===== src/rtl/reg_dump.sv =====
// Register-file dumper: walks registers 0..LAST_REG, presents each over a
// valid/ready handshake and keeps a running 16-bit checksum of accepted words.
module reg_dump #(
    parameter int unsigned LAST_REG = 7
) (
    input  logic        Clk,
    input  logic        Reset,
    input  logic        Start,
    input  logic        Abort,
    output logic [2:0]  SR_SEL,
    input  logic [15:0] SR_DATA,
    output logic [15:0] OUT_DATA,
    output logic [2:0]  OUT_IDX,
    output logic        OUT_VALID,
    input  logic        OUT_READY,
    output logic        BUSY,
    output logic        DONE,
    output logic [15:0] CHECKSUM
);

    typedef enum logic [1:0] {
        IDLE,
        SEL,
        SEND,
        FIN
    } state_t;

    localparam logic [2:0] LastIdx = 3'(LAST_REG);

    state_t      state_q, state_d;
    logic [2:0]  index_q, index_d;
    logic [15:0] data_q, data_d;
    logic [2:0]  idx_q, idx_d;
    logic [15:0] sum_q, sum_d;

    always_ff @(posedge Clk or negedge Reset) begin
        if (!Reset) begin
            state_q <= IDLE;
            index_q <= '0;
            data_q  <= '0;
            idx_q   <= '0;
            sum_q   <= '0;
        end else begin
            state_q <= state_d;
            index_q <= index_d;
            data_q  <= data_d;
            idx_q   <= idx_d;
            sum_q   <= sum_d;
        end
    end

    // Abort is tested before the handshake so it wins over an acceptance in the same cycle.
    always_comb begin
        state_d = state_q;
        index_d = index_q;
        data_d  = data_q;
        idx_d   = idx_q;
        sum_d   = sum_q;
        case (state_q)
            IDLE: begin
                if (Start && !Abort) begin
                    state_d = SEL;
                    index_d = '0;
                    sum_d   = '0;
                end
            end
            SEL: begin
                if (Abort) begin
                    state_d = IDLE;
                end else begin
                    data_d  = SR_DATA;
                    idx_d   = index_q;
                    state_d = SEND;
                end
            end
            SEND: begin
                if (Abort) begin
                    state_d = IDLE;
                end else if (OUT_READY) begin
                    sum_d = sum_q + data_q;
                    if (index_q == LastIdx) begin
                        state_d = FIN;
                    end else begin
                        index_d = index_q + 3'd1;
                        state_d = SEL;
                    end
                end
            end
            FIN: begin
                state_d = IDLE;
            end
            default: begin
                state_d = IDLE;
            end
        endcase
    end

    // The index only moves on entry to SEL, so it doubles as the held read address.
    assign SR_SEL    = index_q;
    assign OUT_DATA  = data_q;
    assign OUT_IDX   = idx_q;
    assign OUT_VALID = (state_q == SEND);
    assign BUSY      = (state_q != IDLE);
    assign DONE      = (state_q == FIN);
    assign CHECKSUM  = sum_q;

endmodule

===== config.mk =====
export PLATFORM = asap7
export DESIGN_NAME = reg_dump
export DESIGN_NICKNAME = d
export VERILOG_FILES = /design/src/rtl/reg_dump.sv
export SDC_FILE = /design/constraint.sdc
export NUM_CORES = 1
export LEC_CHECK = 0
export ABC_AREA = 1
export ABC_CLOCK_PERIOD_IN_PS = 430
export BUFFER_PORTS_ARGS = -buffer_cell BUFx2_ASAP7_75t_R
export CORE_MARGIN = 1.5
export CORE_UTILIZATION = 60
export CORNER = BC
export CTS_CLUSTER_DIAMETER = 8
export CTS_CLUSTER_SIZE = 12
export DETAILED_ROUTE_END_ITERATION = 7
export HOLD_SLACK_MARGIN = 15.0
export PLACE_DENSITY = 0.86
export SETUP_SLACK_MARGIN = 50.0
export SLEW_MARGIN = 5
export SYNTH_ARGS = -nofsm -noshare
export SYNTH_HDL_FRONTEND = slang
export SYNTH_SLANG_ARGS = --single-unit
export TNS_END_PERCENT = 100

===== constraint.sdc =====
# times in ps, capacitances in fF
create_clock -name Clk -period 430 [get_ports Clk]
set_input_delay 0 -clock Clk [delete_from_list [all_inputs] [get_ports Clk]]
set_output_delay 0 -clock Clk [all_outputs]
set_load 1 [all_outputs]

-- Word-level counts from Yosys, hierarchy flattened
Cells that the tools add are included.
- output and inout port bits: 41
- bits in registers: 40
- word-level logic and storage cells: 41
- muxes and demuxes: 15
- reductions and logical operators: 9
- $add $sub $neg: 2
- eq/ne operators: 9
- bitwise operators: 1
- operator list (kind ; number):
    2-to-1 mux 16 bit ; 3
    one-hot mux 16 bit (2 select lines) ; 1
    adder 16 bit ; 1
    2-to-1 mux 3 bit ; 4
    2-to-1 mux 2 bit ; 5
    one-hot mux 2 bit (4 select lines) ; 1
    inequality test 2 bit (second input constant) ; 3
    one-hot mux 3 bit (2 select lines) ; 1
    AND reduction 5 bit ; 1
    equality test 2 bit (second input constant) ; 2
    AND reduction 2 bit ; 2
    AND reduction 4 bit ; 1
    nonzero test 2 bit ; 2
    adder 3 x 1 -> 3 bit (second input constant) ; 1
    equality test 3 bit (second input constant) ; 1
    inequality test 3 x 2 -> 1 bit (second input constant) ; 1
    equality test 2 x 1 -> 1 bit (second input constant) ; 1
    logical NOT 2 bit ; 1
    inequality test 2 x 1 -> 1 bit (second input constant) ; 1
    logical AND 1 bit ; 1
    logical NOT 1 bit ; 1
    inverter 1 bit ; 1

-- Depth between registers and ports, before layout
Gate-level depths: netlist (run 1).
- depth in word-level cells: 5
- mapped depth: 10
- gate-level depth less buffers: 10

-- Worst setup path before layout (run 1)
OpenSTA, ideal clock, no wires.
- path kind: reg2reg
- from: register sum_q[1] (netlist: CHECKSUM[1])
- to: register sum_q[12] (netlist: CHECKSUM[12])
- setup slack: 229.9 ps
- data arrival time: 185.1 ps
- stages on the path, launching flop included: 10
- library setup time: 15.0 ps
- cells stage by stage: DFFASRHQNx1 INVx1 FAx1 INVx1 NAND3x1 NAND2x1 NAND2x1 AOI21x1 AND2x2 OAI21x1
- word-level cells in the longest chain between the ends: 4
- ends and longest elaborated chain (what ; RTL line ; source):
    start, declared ; 34 ; logic [15:0] sum_q, sum_d;
    start signal, assigned ; 48 ; sum_q <= sum_d;
    adder 16 bit ; 80 ; sum_d = sum_q + data_q;
    2-to-1 mux 16 bit ; 79 ; end else if (OUT_READY) begin
    2-to-1 mux 16 bit ; 77 ; if (Abort) begin
    one-hot mux 16 bit (2 select lines) ; 59 ; case (state_q)
Every way passes these cells. The select of a mux whose other input is x is not followed.
A chain may end at the register's enable or synchronous reset.

-- Worst setup path after layout (run 1)
- from: register state_q[1]
- to: register data_q[5] (netlist: OUT_DATA[5])
- word-level cells in the longest chain between the ends: 2
- ends and longest elaborated chain (what ; RTL line ; source):
    start, declared ; 30 ; state_t state_q, state_d;
    start signal, assigned ; 44 ; state_q <= state_d;
    equality test 2 x 1 -> 1 bit ; 59 ;
    AND reduction 2 bit (no source line) ; n/a ;
    end signal, assigned ; 46 ; data_q <= data_d;
    end, declared ; 32 ; logic [15:0] data_q, data_d;
Every way passes these cells.

==> results.sh, run 1 <==
export IMPL_skew_ps=4.50
export IMPL_num_nets_final=568
export IMPL_cts_hold_buf=79
export IMPL_drive_above_1_share_pct=39.9
export IMPL_die_h_um=11.7
export IMPL_slew_headroom_pct=21.9
export IMPL_rows=31
export IMPL_h_tree_depth=2
export IMPL_synth_common_cells="72 x INVx1, 59 x NAND2x1, 40 x DFFASRHQNx1"
export IMPL_wirelength_um=996
export IMPL_worst_pin_slew_ps=250
export IMPL_detailedPlace_worstSlack_ps=181
export IMPL_cts_tree="done"
export IMPL_num_vias=3646
export IMPL_synthMostInstantiatedCell="INVx1"
export IMPL_top_layer="M5"
export IMPL_slowest_delay_ps=109
export IMPL_gp_congestion=0.538
export IMPL_core_um2=72.8
export IMPL_finalCritPeriodShare_pct=64.7
export IMPL_n_fill_cell=363
export IMPL_wl_m2_um=303
export IMPL_die_x_um=11.7
export IMPL_viasPerCell=5.99
export IMPL_cp_arrival_ps=308
export IMPL_wl_m3_um=557
export IMPL_clock_latency_ps=42
export IMPL_worst_setup_path_start_kind="register"
export IMPL_dr_wl_m4_um=102
export IMPL_port_buffers=61
export IMPL_fmax_ghz=3.59
export IMPL_powerDensity_nw_per_um2=11900
export IMPL_yosysWarnings=1
export IMPL_drc_errors=0
export IMPL_postSynthCellCount=370
export IMPL_ys_ff_latch=40
export IMPL_syn_to_final_growth_pct=28.9
export IMPL_final_min_clock_period_ps=278
export IMPL_synth_area_per_cell_um2=0.124
export IMPL_grt_first_pass_wirelength_mm=1.67
export IMPL_synth_area_top_cells="DFFASRHQNx1 33%, NAND2x1 11%, OAI21x1 7.4%"
export IMPL_outcome="complete, no violations"
export IMPL_r2r_slack_ps=152
export IMPL_register_area_um2=15.2
export IMPL_end_kind="register"
export IMPL_clk_pin_slew_ps=33
export IMPL_placed_area_um2=52.7
export IMPL_rsz0062_at_grt="false"
export IMPL_synth_top_area_cell="DFFASRHQNx1"
export IMPL_timing_setup_tns_ps=0
export IMPL_initial_core_util_pct=63.0
export IMPL_grt_usage_pct=9.24
export IMPL_yosysSeqAreaShare_pct=33.1
export IMPL_cp_num_buf_inv=2
export IMPL_synth_top_cell_area_share_pct=33.1
export IMPL_dpl_cell_count=522
export IMPL_multi_input_area_um2=26.1
export IMPL_synthFlopType="DFFASRHQNx1"
export IMPL_drtIter0Drc=55
export IMPL_cp_slowest_cell="OR3x1"
export IMPL_crit_type="reg2reg"
export IMPL_worstPathMaxFanout=38
export IMPL_finalNonFillerCells=609
export IMPL_finalInstanceArea_um2=59.1
export IMPL_cts_sinks=40
export IMPL_cts_setup_buffers=0
export IMPL_synthDistinctLibCells=31
export IMPL_grt_pass1_vias=3687
export IMPL_cts_root_buf="BUFx2"
export IMPL_grt_start_max_net_pins=41
export IMPL_min_path_type="in2reg"
export IMPL_path_delay_family="simple AND/OR/NAND/NOR gates"
export IMPL_syn_area_um2=45.9
export IMPL_holdWs_ps=15.7
export IMPL_required_ps=460
export IMPL_worst_slack_ps=152
export IMPL_cts_max_path_buffers=2
export IMPL_finalSetupViolations=0
export IMPL_path_cells="INVx2 > OR3x1 > NAND2x1 > OA21x2 > BUFx2"
export IMPL_gr_total_overflow=0
export IMPL_p_leak_nw=33.1
export IMPL_numCtsBuffers=5
export IMPL_diodes=0
export IMPL_drtAntennaViolNets=0
export IMPL_drt_first_pass_iters=4
export IMPL_ios=62
export IMPL_avgRoutedWirePerCell_um=1.64
export IMPL_post_cts_resized=0
export IMPL_design_die_area_um2=138
export IMPL_ys_async_sr_fraction_pct=100
export IMPL_finalMaxSlewViolations=0
export IMPL_maxCapViolations=0
export IMPL_hold_viol=0
export IMPL_peakVddDrop_mv=3.46
export IMPL_hpwl_um=685
stage by stage:
step | power (W) | utilization (%)
6_report | 0.000706 | 81.2
4_1_cts | 0.000703 | 81.2
3_3_place_gp | 0.000596 | 72.4
2_1_floorplan | 0.000546 | -
3_5_place_dp | 0.000601 | 72.4
5_1_grt | 0.000732 | 81.2
cell families (layout without fill, tap and decap cells):
family | Yosys count | in the layout | share of synthesized area (%)
simple gates | 126 | 126 | 25.7
compound gates | 89 | 89 | 21.6
buf+inv | 87 | 225 | 9.98
flops | 40 | 40 | 33.1
xor+xnor | 26 | 26 | 9.13
fa+ha+maj | 1 | 1 | 0.445
other cells | 1 | 40 | 0.0954
sequential cells by signal (all words and copies together), names as in the netlist:
signal    flops
OUT_IDX       3
CHECKSUM     16
SR_SEL        3
OUT_DATA     16
state_q       2
final cells by class:
class	count	share of cell area (%)
clock buffers	5	0.617
repair buffers	140	17.3
multi-input cells	242	44.1
flip-flops and latches	40	25.7
well taps	62	3.06
inverters	77	5.85
tie cells	40	2.96
clock inverters	3	0.469
metal layers:
layer	up-vias	global-route usage [%]
M4	46	3.05
M1	1441	-
M6	0	0
M7	-	0
M2	1949	17.4
M5	0	2.25
M3	210	21.6
worst min-delay path: stages:
cell    delay, ps
BUFx2          10
BUFx2          12
BUFx2          12
BUFx2          12
OA21x2         15
BUFx2          12
power by group:
part	internal, W	switching, W	leakage [nW]
sequential	0.000146	0.0000467	4.46
combinational	0.000206	0.000231	28.2
clock	0.0000213	0.0000550	0.429
total	0.000373	0.000333	33.1
path summary, 6_finish.rpt:
| kind | from | endpoint | cells past startpoint |
|---|---|---|---|
| max | state_q[1]$_DFFE_PN0P_ | OUT_DATA[5]$_DFFE_PN0P_ | 5 |
| min | SR_DATA[11] | OUT_DATA[11]$_DFFE_PN0P_ | 6 |
| max reg2reg | state_q[1]$_DFFE_PN0P_ | OUT_DATA[5]$_DFFE_PN0P_ | 5 |
| min reg2reg | CHECKSUM[1]$_DFFE_PN0P_ | CHECKSUM[1]$_DFFE_PN0P_ | 1 |
| max in group asynchronous | Reset | OUT_DATA[14]$_DFFE_PN0P_ | 5 |
| min in group asynchronous | Reset | OUT_DATA[4]$_DFFE_PN0P_ | 5 |
placed cells by master (no fill, tap or decap), types with 3 or more instances in the layout:
master	instances
BUFx2	145
INVx1	72
NAND2x1	59
DFFASRHQNx1	40
TIEHIx1	40
NOR2x1	38
OAI21x1	29
AOI21x1	19
OA21x2	16
AO21x1	15
XOR2x2	15
AND2x2	13
XNOR2x2	10
NAND2x2	6
INVx2	4
OAI22x1	4
NOR3x1	3
AO32x1	3
(Power assumes the default switching activity.)
==> inputs of run 2 (changes only) <==
ABC_AREA = 0   (was 1)
ABC_CLOCK_PERIOD_IN_PS = 250   (was 430)
CORE_UTILIZATION = 52   (was 60)
PLACE_DENSITY = 0.79   (was 0.86)
clock period = 250 ps   (was 430 ps; I/O delays follow)
==> run 2 against run 1 <==
  * Clock power rose by 69%
  * Via count rose by 6.2%
  * Global-route usage fell by 0.18 points
  * Synthesized cell count fell by 7.6%
  * Sequential power increased by 75%
  * Flip-flop and latch count unchanged
  * Largest cell class unchanged
==> results.sh, run 2 <==
export IMPL_yosysSeqAreaShare_pct=34.5
export IMPL_slew_headroom_pct=54.9
export IMPL_required_ps=278
export IMPL_initial_core_util_pct=53.7
export IMPL_synth_top_cell_area_share_pct=34.5
export IMPL_fmax_ghz=4.02
export IMPL_register_area_um2=15.2
export IMPL_outcome="complete, no violations"
export IMPL_end_kind="register"
export IMPL_worst_pin_slew_ps=144
export IMPL_p_leak_nw=35.6
export IMPL_worst_setup_path_start_kind="register"
export IMPL_num_nets_final=574
export IMPL_worstPathMaxFanout=4
export IMPL_grt_usage_pct=9.06
export IMPL_drc_errors=0
export IMPL_drt_first_pass_iters=4
export IMPL_synth_common_cells="44 x INVx1, 40 x DFFASRHQNx1, 31 x NOR2x1"
export IMPL_drive_above_1_share_pct=51.4
export IMPL_drtAntennaViolNets=0
export IMPL_port_buffers=61
export IMPL_clock_latency_ps=43
export IMPL_numCtsBuffers=5
export IMPL_grt_first_pass_wirelength_mm=1.78
export IMPL_rows=33
export IMPL_cts_tree="done"
export IMPL_rsz0062_at_grt="true"
export IMPL_skew_ps=5.78
export IMPL_synth_area_per_cell_um2=0.128
export IMPL_synth_top_area_cell="DFFASRHQNx1"
export IMPL_holdWs_ps=16.3
export IMPL_synthMostInstantiatedCell="INVx1"
export IMPL_synth_compound_area_share_pct=19.0
export IMPL_path_delay_family="simple AND/OR/NAND/NOR gates"
export IMPL_min_path_type="in2async"
export IMPL_finalCritPeriodShare_pct=99.4
export IMPL_multi_input_area_um2=24.8
export IMPL_wirelength_mm=1.11
export IMPL_ys_ff_latch=40
export IMPL_gp_congestion=0.571
export IMPL_finalMaxSlewViolations=0
export IMPL_yosysWarnings=1
export IMPL_maxCapViolations=0
export IMPL_ys_async_sr_fraction_pct=100
export IMPL_synth_area_top_cells="DFFASRHQNx1 35%, NOR2x1 6.2%, AO21x1 5.8%"
export IMPL_slowest_delay_ps=51
export IMPL_cp_num_buf_inv=0
export IMPL_h_tree_depth=2
export IMPL_hold_viol=0
export IMPL_layout_commonest_cell="BUFx2"
export IMPL_drtIter0Drc=92
export IMPL_die_x_um=12.2
export IMPL_crit_type="reg2reg"
export IMPL_ios=62
export IMPL_crit_path_frequent_cell="MAJx2"
export IMPL_syn_to_final_growth_pct=37.5
export IMPL_final_cell_mix="156 x BUFx2, 43 x INVx1, 40 x DFFASRHQNx1, 40 x TIEHIx1, 33 x BUFx3"
export IMPL_avgRoutedWirePerCell_um=1.79
export IMPL_die_h_um=12.2
export IMPL_clk_pin_slew_ps=33
export IMPL_synth_adder_area_share_pct=4.64
export IMPL_synthFlopType="DFFASRHQNx1"
export IMPL_cts_sinks=40
export IMPL_viasPerCell=6.25
export IMPL_num_vias=3871
export IMPL_cp_slowest_cell="DFFASRHQNx1"
export IMPL_peakVddDrop_mv=4.74
export IMPL_cts_root_buf="BUFx2"
export IMPL_placed_area_um2=51.4
export IMPL_gr_total_overflow=0
export IMPL_diodes=0
export IMPL_hpwl_um=704
export IMPL_cp_arrival_ps=277
export IMPL_synth_comb_area_leader="simple AND/OR/NAND/NOR gates"
export IMPL_path_cells="NOR2x1 > FAx1 > MAJx2 > MAJx2 > OR3x2 > AND3x1 > OR5x1 > NOR3x1 > AO221x2"
export IMPL_design_die_area_um2=149
export IMPL_syn_area_um2=43.9
export IMPL_synthXorXnorAreaFrac_pct=7.70
export IMPL_postSynthCellCount=342
export IMPL_synthSimpleGateAreaFrac_pct=25.1
export IMPL_final_min_clock_period_ps=249
export IMPL_cts_max_path_buffers=2
export IMPL_powerDensity_nw_per_um2=18000
export IMPL_n_fill_cell=432
export IMPL_finalSetupViolations=0
export IMPL_grt_start_max_net_pins=41
export IMPL_synthDistinctLibCells=38
export IMPL_finalInstanceArea_um2=60.4
export IMPL_grt_pass1_vias=3762
export IMPL_core_um2=81.8
export IMPL_final_core_util_pct=73.9
run 2: cell families after synthesis:
group                      after synthesis
AOI/OAI and AO/OA                       79
and+or+nand+nor                        118
adders and majority gates               15
buffers and inverters                   68
xor gates and xnor gates                21
other                                    1
DFF                                     40
run 2: metal layers:
metal	wire (µm)	track usage [%]
M2	360	17.8
M3	593	20.6
M4	109	2.63
M5	44	2.57
M6	0	0
M7	0	0
run 2: worst paths after layout:
kind	from	endpoint	slack (ps)	cells past startpoint
max reg2reg	CHECKSUM[0]$_DFFE_PN0P_	CHECKSUM[12]$_DFFE_PN0P_	1	9
max	CHECKSUM[0]$_DFFE_PN0P_	CHECKSUM[12]$_DFFE_PN0P_	1	9
max in group asynchronous	Reset	OUT_DATA[7]$_DFFE_PN0P_	192	5
min in group Clk	OUT_READY	state_q[0]$_DFFE_PN0P_	17	5
min	Reset	CHECKSUM[10]$_DFFE_PN0P_	16	5
min reg2reg	SR_SEL[2]$_DFFE_PN0P_	SR_SEL[2]$_DFFE_PN0P_	52	1
run 2: worst min-delay path, cell delays in order:
cell	delay [ps]
BUFx2	10
BUFx2	11
BUFx2	11
BUFx2	11
BUFx2	47
run 2: where the power goes:
group | internal [W] | switching (W)
Sequential | 0.000259 | 0.0000767
Combinational | 0.000340 | 0.000283
Clock | 0.0000361 | 0.0000928
Total | 0.000635 | 0.000452
run 2: area by class of cell:
| cell class | instances | share of cell area (%) |
|---|---|---|
| multi-input combinational | 233 | 41.1 |
| inverter | 47 | 3.50 |
| tap | 66 | 3.19 |
| tie | 40 | 2.90 |
| timing repair buffer | 185 | 23.2 |
| clock inverter | 3 | 0.434 |
| sequential | 40 | 25.1 |
| clock buffer | 5 | 0.603 |
run 2: repair_timing:
item | CTS | global route
hold buffers | 90 | 0
setup endpoints to repair | 15 | 16
gates cloned | 0 | 0
hold endpoints to repair | 60 | 0
resized for setup | 0 | 1
setup buffers | 19 | 2
pin swaps | 16 | 6
run 2: per-stage QoR:
stage	TNS [ps]	power (W)	setup slack [ps]	cells
6_report	0	0.00109	1.39	619
2_1_floorplan	0	0.000782	0.741	381
4_1_cts	0	0.00108	1.82	617
3_5_place_dp	0	0.000891	3.10	500
3_3_place_gp	0	0.000883	6.65	500
5_1_grt	-6.18	0.00112	-3.61	619
==> inputs of run 3 (changes only) <==
BUFFER_PORTS_ARGS = -buffer_cell BUFx4_ASAP7_75t_R   (was -buffer_cell BUFx2_ASAP7_75t_R)
==> run 3 against run 2 <==
  * Cell count shrank 2.3%
  * Worst hold slack gained 1.4 ps
  * Largest cell class unchanged
  * Critical path depth is the same
  * Worst setup slack gained 2.2 ps
  * Flip-flop and latch count is the same
  * Clock skew shrank 2.0 ps
  * Fmax grew 0.87%
  * Final area grew 1.8%
  * Sequential power is essentially flat
  * Routed wire length shrank 4.1%
  * Die area is the same
==> results.sh, run 3 (same netlist as run 2, synthesis figures left out) <==
export IMPL_outcome="complete, no violations"
export IMPL_final_min_clock_period_ps=246
export IMPL_clk_pin_slew_ps=29
export IMPL_worst_pin_slew_ps=134
export IMPL_min_path_type="in2async"
export IMPL_crit_start="OUT_DATA[0]$_DFFE_PN0P_"
export IMPL_grt_start_max_net_pins=41
export IMPL_avgRoutedWirePerCell_um=1.76
export IMPL_crit_path_frequent_cell="MAJx2"
export IMPL_layout_commonest_cell="BUFx2"
export IMPL_fmax_ghz=4.06
export IMPL_rsz0062_at_grt="true"
export IMPL_initial_core_util_pct=53.7
export IMPL_numCtsBuffers=5
export IMPL_worst_setup_path_start_kind="register"
export IMPL_p_sw_share_pct=38.2
export IMPL_skew_ps=3.82
export IMPL_peakVddDrop_mv=5.39
export IMPL_wl_m3_um=573
export IMPL_required_ps=277
export IMPL_finalSetupViolations=0
export IMPL_num_vias=3725
export IMPL_p_int_w=0.000722
export IMPL_syn_to_final_growth_pct=39.9
export IMPL_drc_errors=0
export IMPL_p_leak_nw=37.1
export IMPL_drive_above_1_share_pct=50.3
export IMPL_finalMaxSlewViolations=0
export IMPL_detailedPlace_worstSlack_ps=3.99
export IMPL_maxCapViolations=0
export IMPL_gr_total_overflow=0
export IMPL_finalCritPeriodShare_pct=98.6
export IMPL_wl_m2_um=344
export IMPL_viasPerCell=6.16
export IMPL_diodes=0
export IMPL_crit_type="reg2reg"
export IMPL_drtAntennaViolNets=0
export IMPL_cts_root_buf="BUFx2"
export IMPL_slowest_delay_ps=49
export IMPL_ios=62
export IMPL_dr_wl_m4_um=113
export IMPL_port_buffers=61
export IMPL_path_cells="NOR2x1 > FAx1 > MAJx2 > MAJx2 > OR3x2 > AND3x1 > OR5x1 > NOR3x1 > AO221x2"
export IMPL_cp_num_buf_inv=0
export IMPL_final_cell_mix="84 x BUFx2, 62 x BUFx4, 43 x INVx1"
export IMPL_core_um2=81.8
export IMPL_cp_slowest_cell="DFFASRHQNx1"
export IMPL_p_seq_share_pct=28.9
export IMPL_finalInstanceArea_um2=61.5
export IMPL_path_delay_family="simple AND/OR/NAND/NOR gates"
export IMPL_clock_latency_ps=40
export IMPL_h_tree_depth=2
export IMPL_timing_rr_start="OUT_DATA[0]$_DFFE_PN0P_"
export IMPL_power_frac_clock_pct=12.4
export IMPL_placed_area_um2=53.1
export IMPL_wirelength_mm=1.06
export IMPL_hpwl_um=700
export IMPL_p_switching_w=0.000447
export IMPL_r2r_slack_ps=4
export IMPL_grt_usage_pct=8.76
export IMPL_grt_pass1_vias=3666
export IMPL_hold_viol=0
export IMPL_cts_max_path_buffers=2
export IMPL_slew_headroom_pct=58.2
export IMPL_cts_tree="done"
export IMPL_grt_first_pass_wirelength_mm=1.72
export IMPL_rows=33
export IMPL_design_die_area_um2=149
export IMPL_gp_congestion=0.566
export IMPL_comb_power_share_pct=58.7
export IMPL_cts_sinks=40
export IMPL_worst_slack_ps=3.55
export IMPL_num_nets_final=560
export IMPL_cp_arrival_ps=273
export IMPL_die_h_um=12.2
export IMPL_drt_first_pass_iters=4
export IMPL_worstPathMaxFanout=4
export IMPL_drtIter0Drc=89
export IMPL_die_x_um=12.2
export IMPL_powerDensity_nw_per_um2=19000
export IMPL_end_kind="register"
[run 3: cell types whose count changed in the layout (fill, tap and decap cells not counted), sizes merged]
cell | previous run | this run
BUF | 190 | 178
INV | 50 | 48
[run 3: worst paths after layout]
path                                                 end  depth (start not counted)
worst max-delay path            CHECKSUM[12]$_DFFE_PN0P_                          9
worst min-delay path            CHECKSUM[10]$_DFFE_PN0P_                          4
worst max register to register  CHECKSUM[12]$_DFFE_PN0P_                          9
worst min register to register     SR_SEL[2]$_DFFE_PN0P_                          1
max in group asynchronous        OUT_DATA[4]$_DFFE_PN0P_                          4
min in group Clk                  state_q[1]$_DFFE_PN0P_                          6
[run 3: power groups by stage]
| stage | sequential, W | clock [W] | combinational [W] |
|---|---|---|---|
| after floorplan | 0.000317 | 0 | 0.000465 |
| after global placement | 0.000346 | 0 | 0.000577 |
| after detailed placement | 0.000348 | 0 | 0.000582 |
| after CTS | 0.000337 | 0.000145 | 0.000679 |
| after global routing | 0.000343 | 0.000152 | 0.000714 |
| final | 0.000338 | 0.000145 | 0.000686 |
[run 3: metrics by stage]
| step | cells | utilization (%) | setup TNS [ps] | hold WS [ps] | power, W |
|---|---|---|---|---|---|
| 3_5_place_dp | 500 | 65.0 | 0 | 12.3 | 0.000930 |
| 6_report | 605 | 75.2 | 0 | 17.7 | 0.00117 |
| 5_1_grt | 605 | 75.2 | -5.25 | 17.0 | 0.00121 |
| 2_1_floorplan | 381 | - | 0 | -16.9 | 0.000782 |
| 3_3_place_gp | 500 | 65.0 | 0 | 12.1 | 0.000923 |
| 4_1_cts | 601 | 74.8 | 0 | 16.2 | 0.00116 |
[run 3: layout make-up]
class | count | area (µm²)
clock buffer | 7 | 0.671
clock inverter | 1 | 0.0729
fill | 393 | 20.3
inverter | 47 | 2.11
multi-input combinational | 233 | 24.8
sequential | 40 | 15.2
tap | 66 | 1.92
tie | 40 | 1.75
timing repair buffer | 171 | 15.0
[run 3: repair_timing]
item,4_1_cts,5_1_grt
pin swaps,20,3
hold buffers,77,1
endpoints found under the setup margin,14,28
hold endpoints to repair,60,1
gates cloned,0,0
setup buffers,16,3
resized for setup,5,1
[run 3: routing by layer]
layer	global-route usage [%]	part of all wire, %
M2	17.3	32
M4	3.03	11
M5	1.92	2.8
M6	0	0
M7	0	0
M3	19.9	54
[run 3: worst register-to-register path: cells and delay by family, from the launching register on]
kind | cells | stage delay (ps)
flip-flops | 1 | 49
AO/OA/AOI/OAI | 1 | 18
adder cells (fa/ha/maj) | 3 | 67
AND/OR/NAND/NOR | 5 | 99
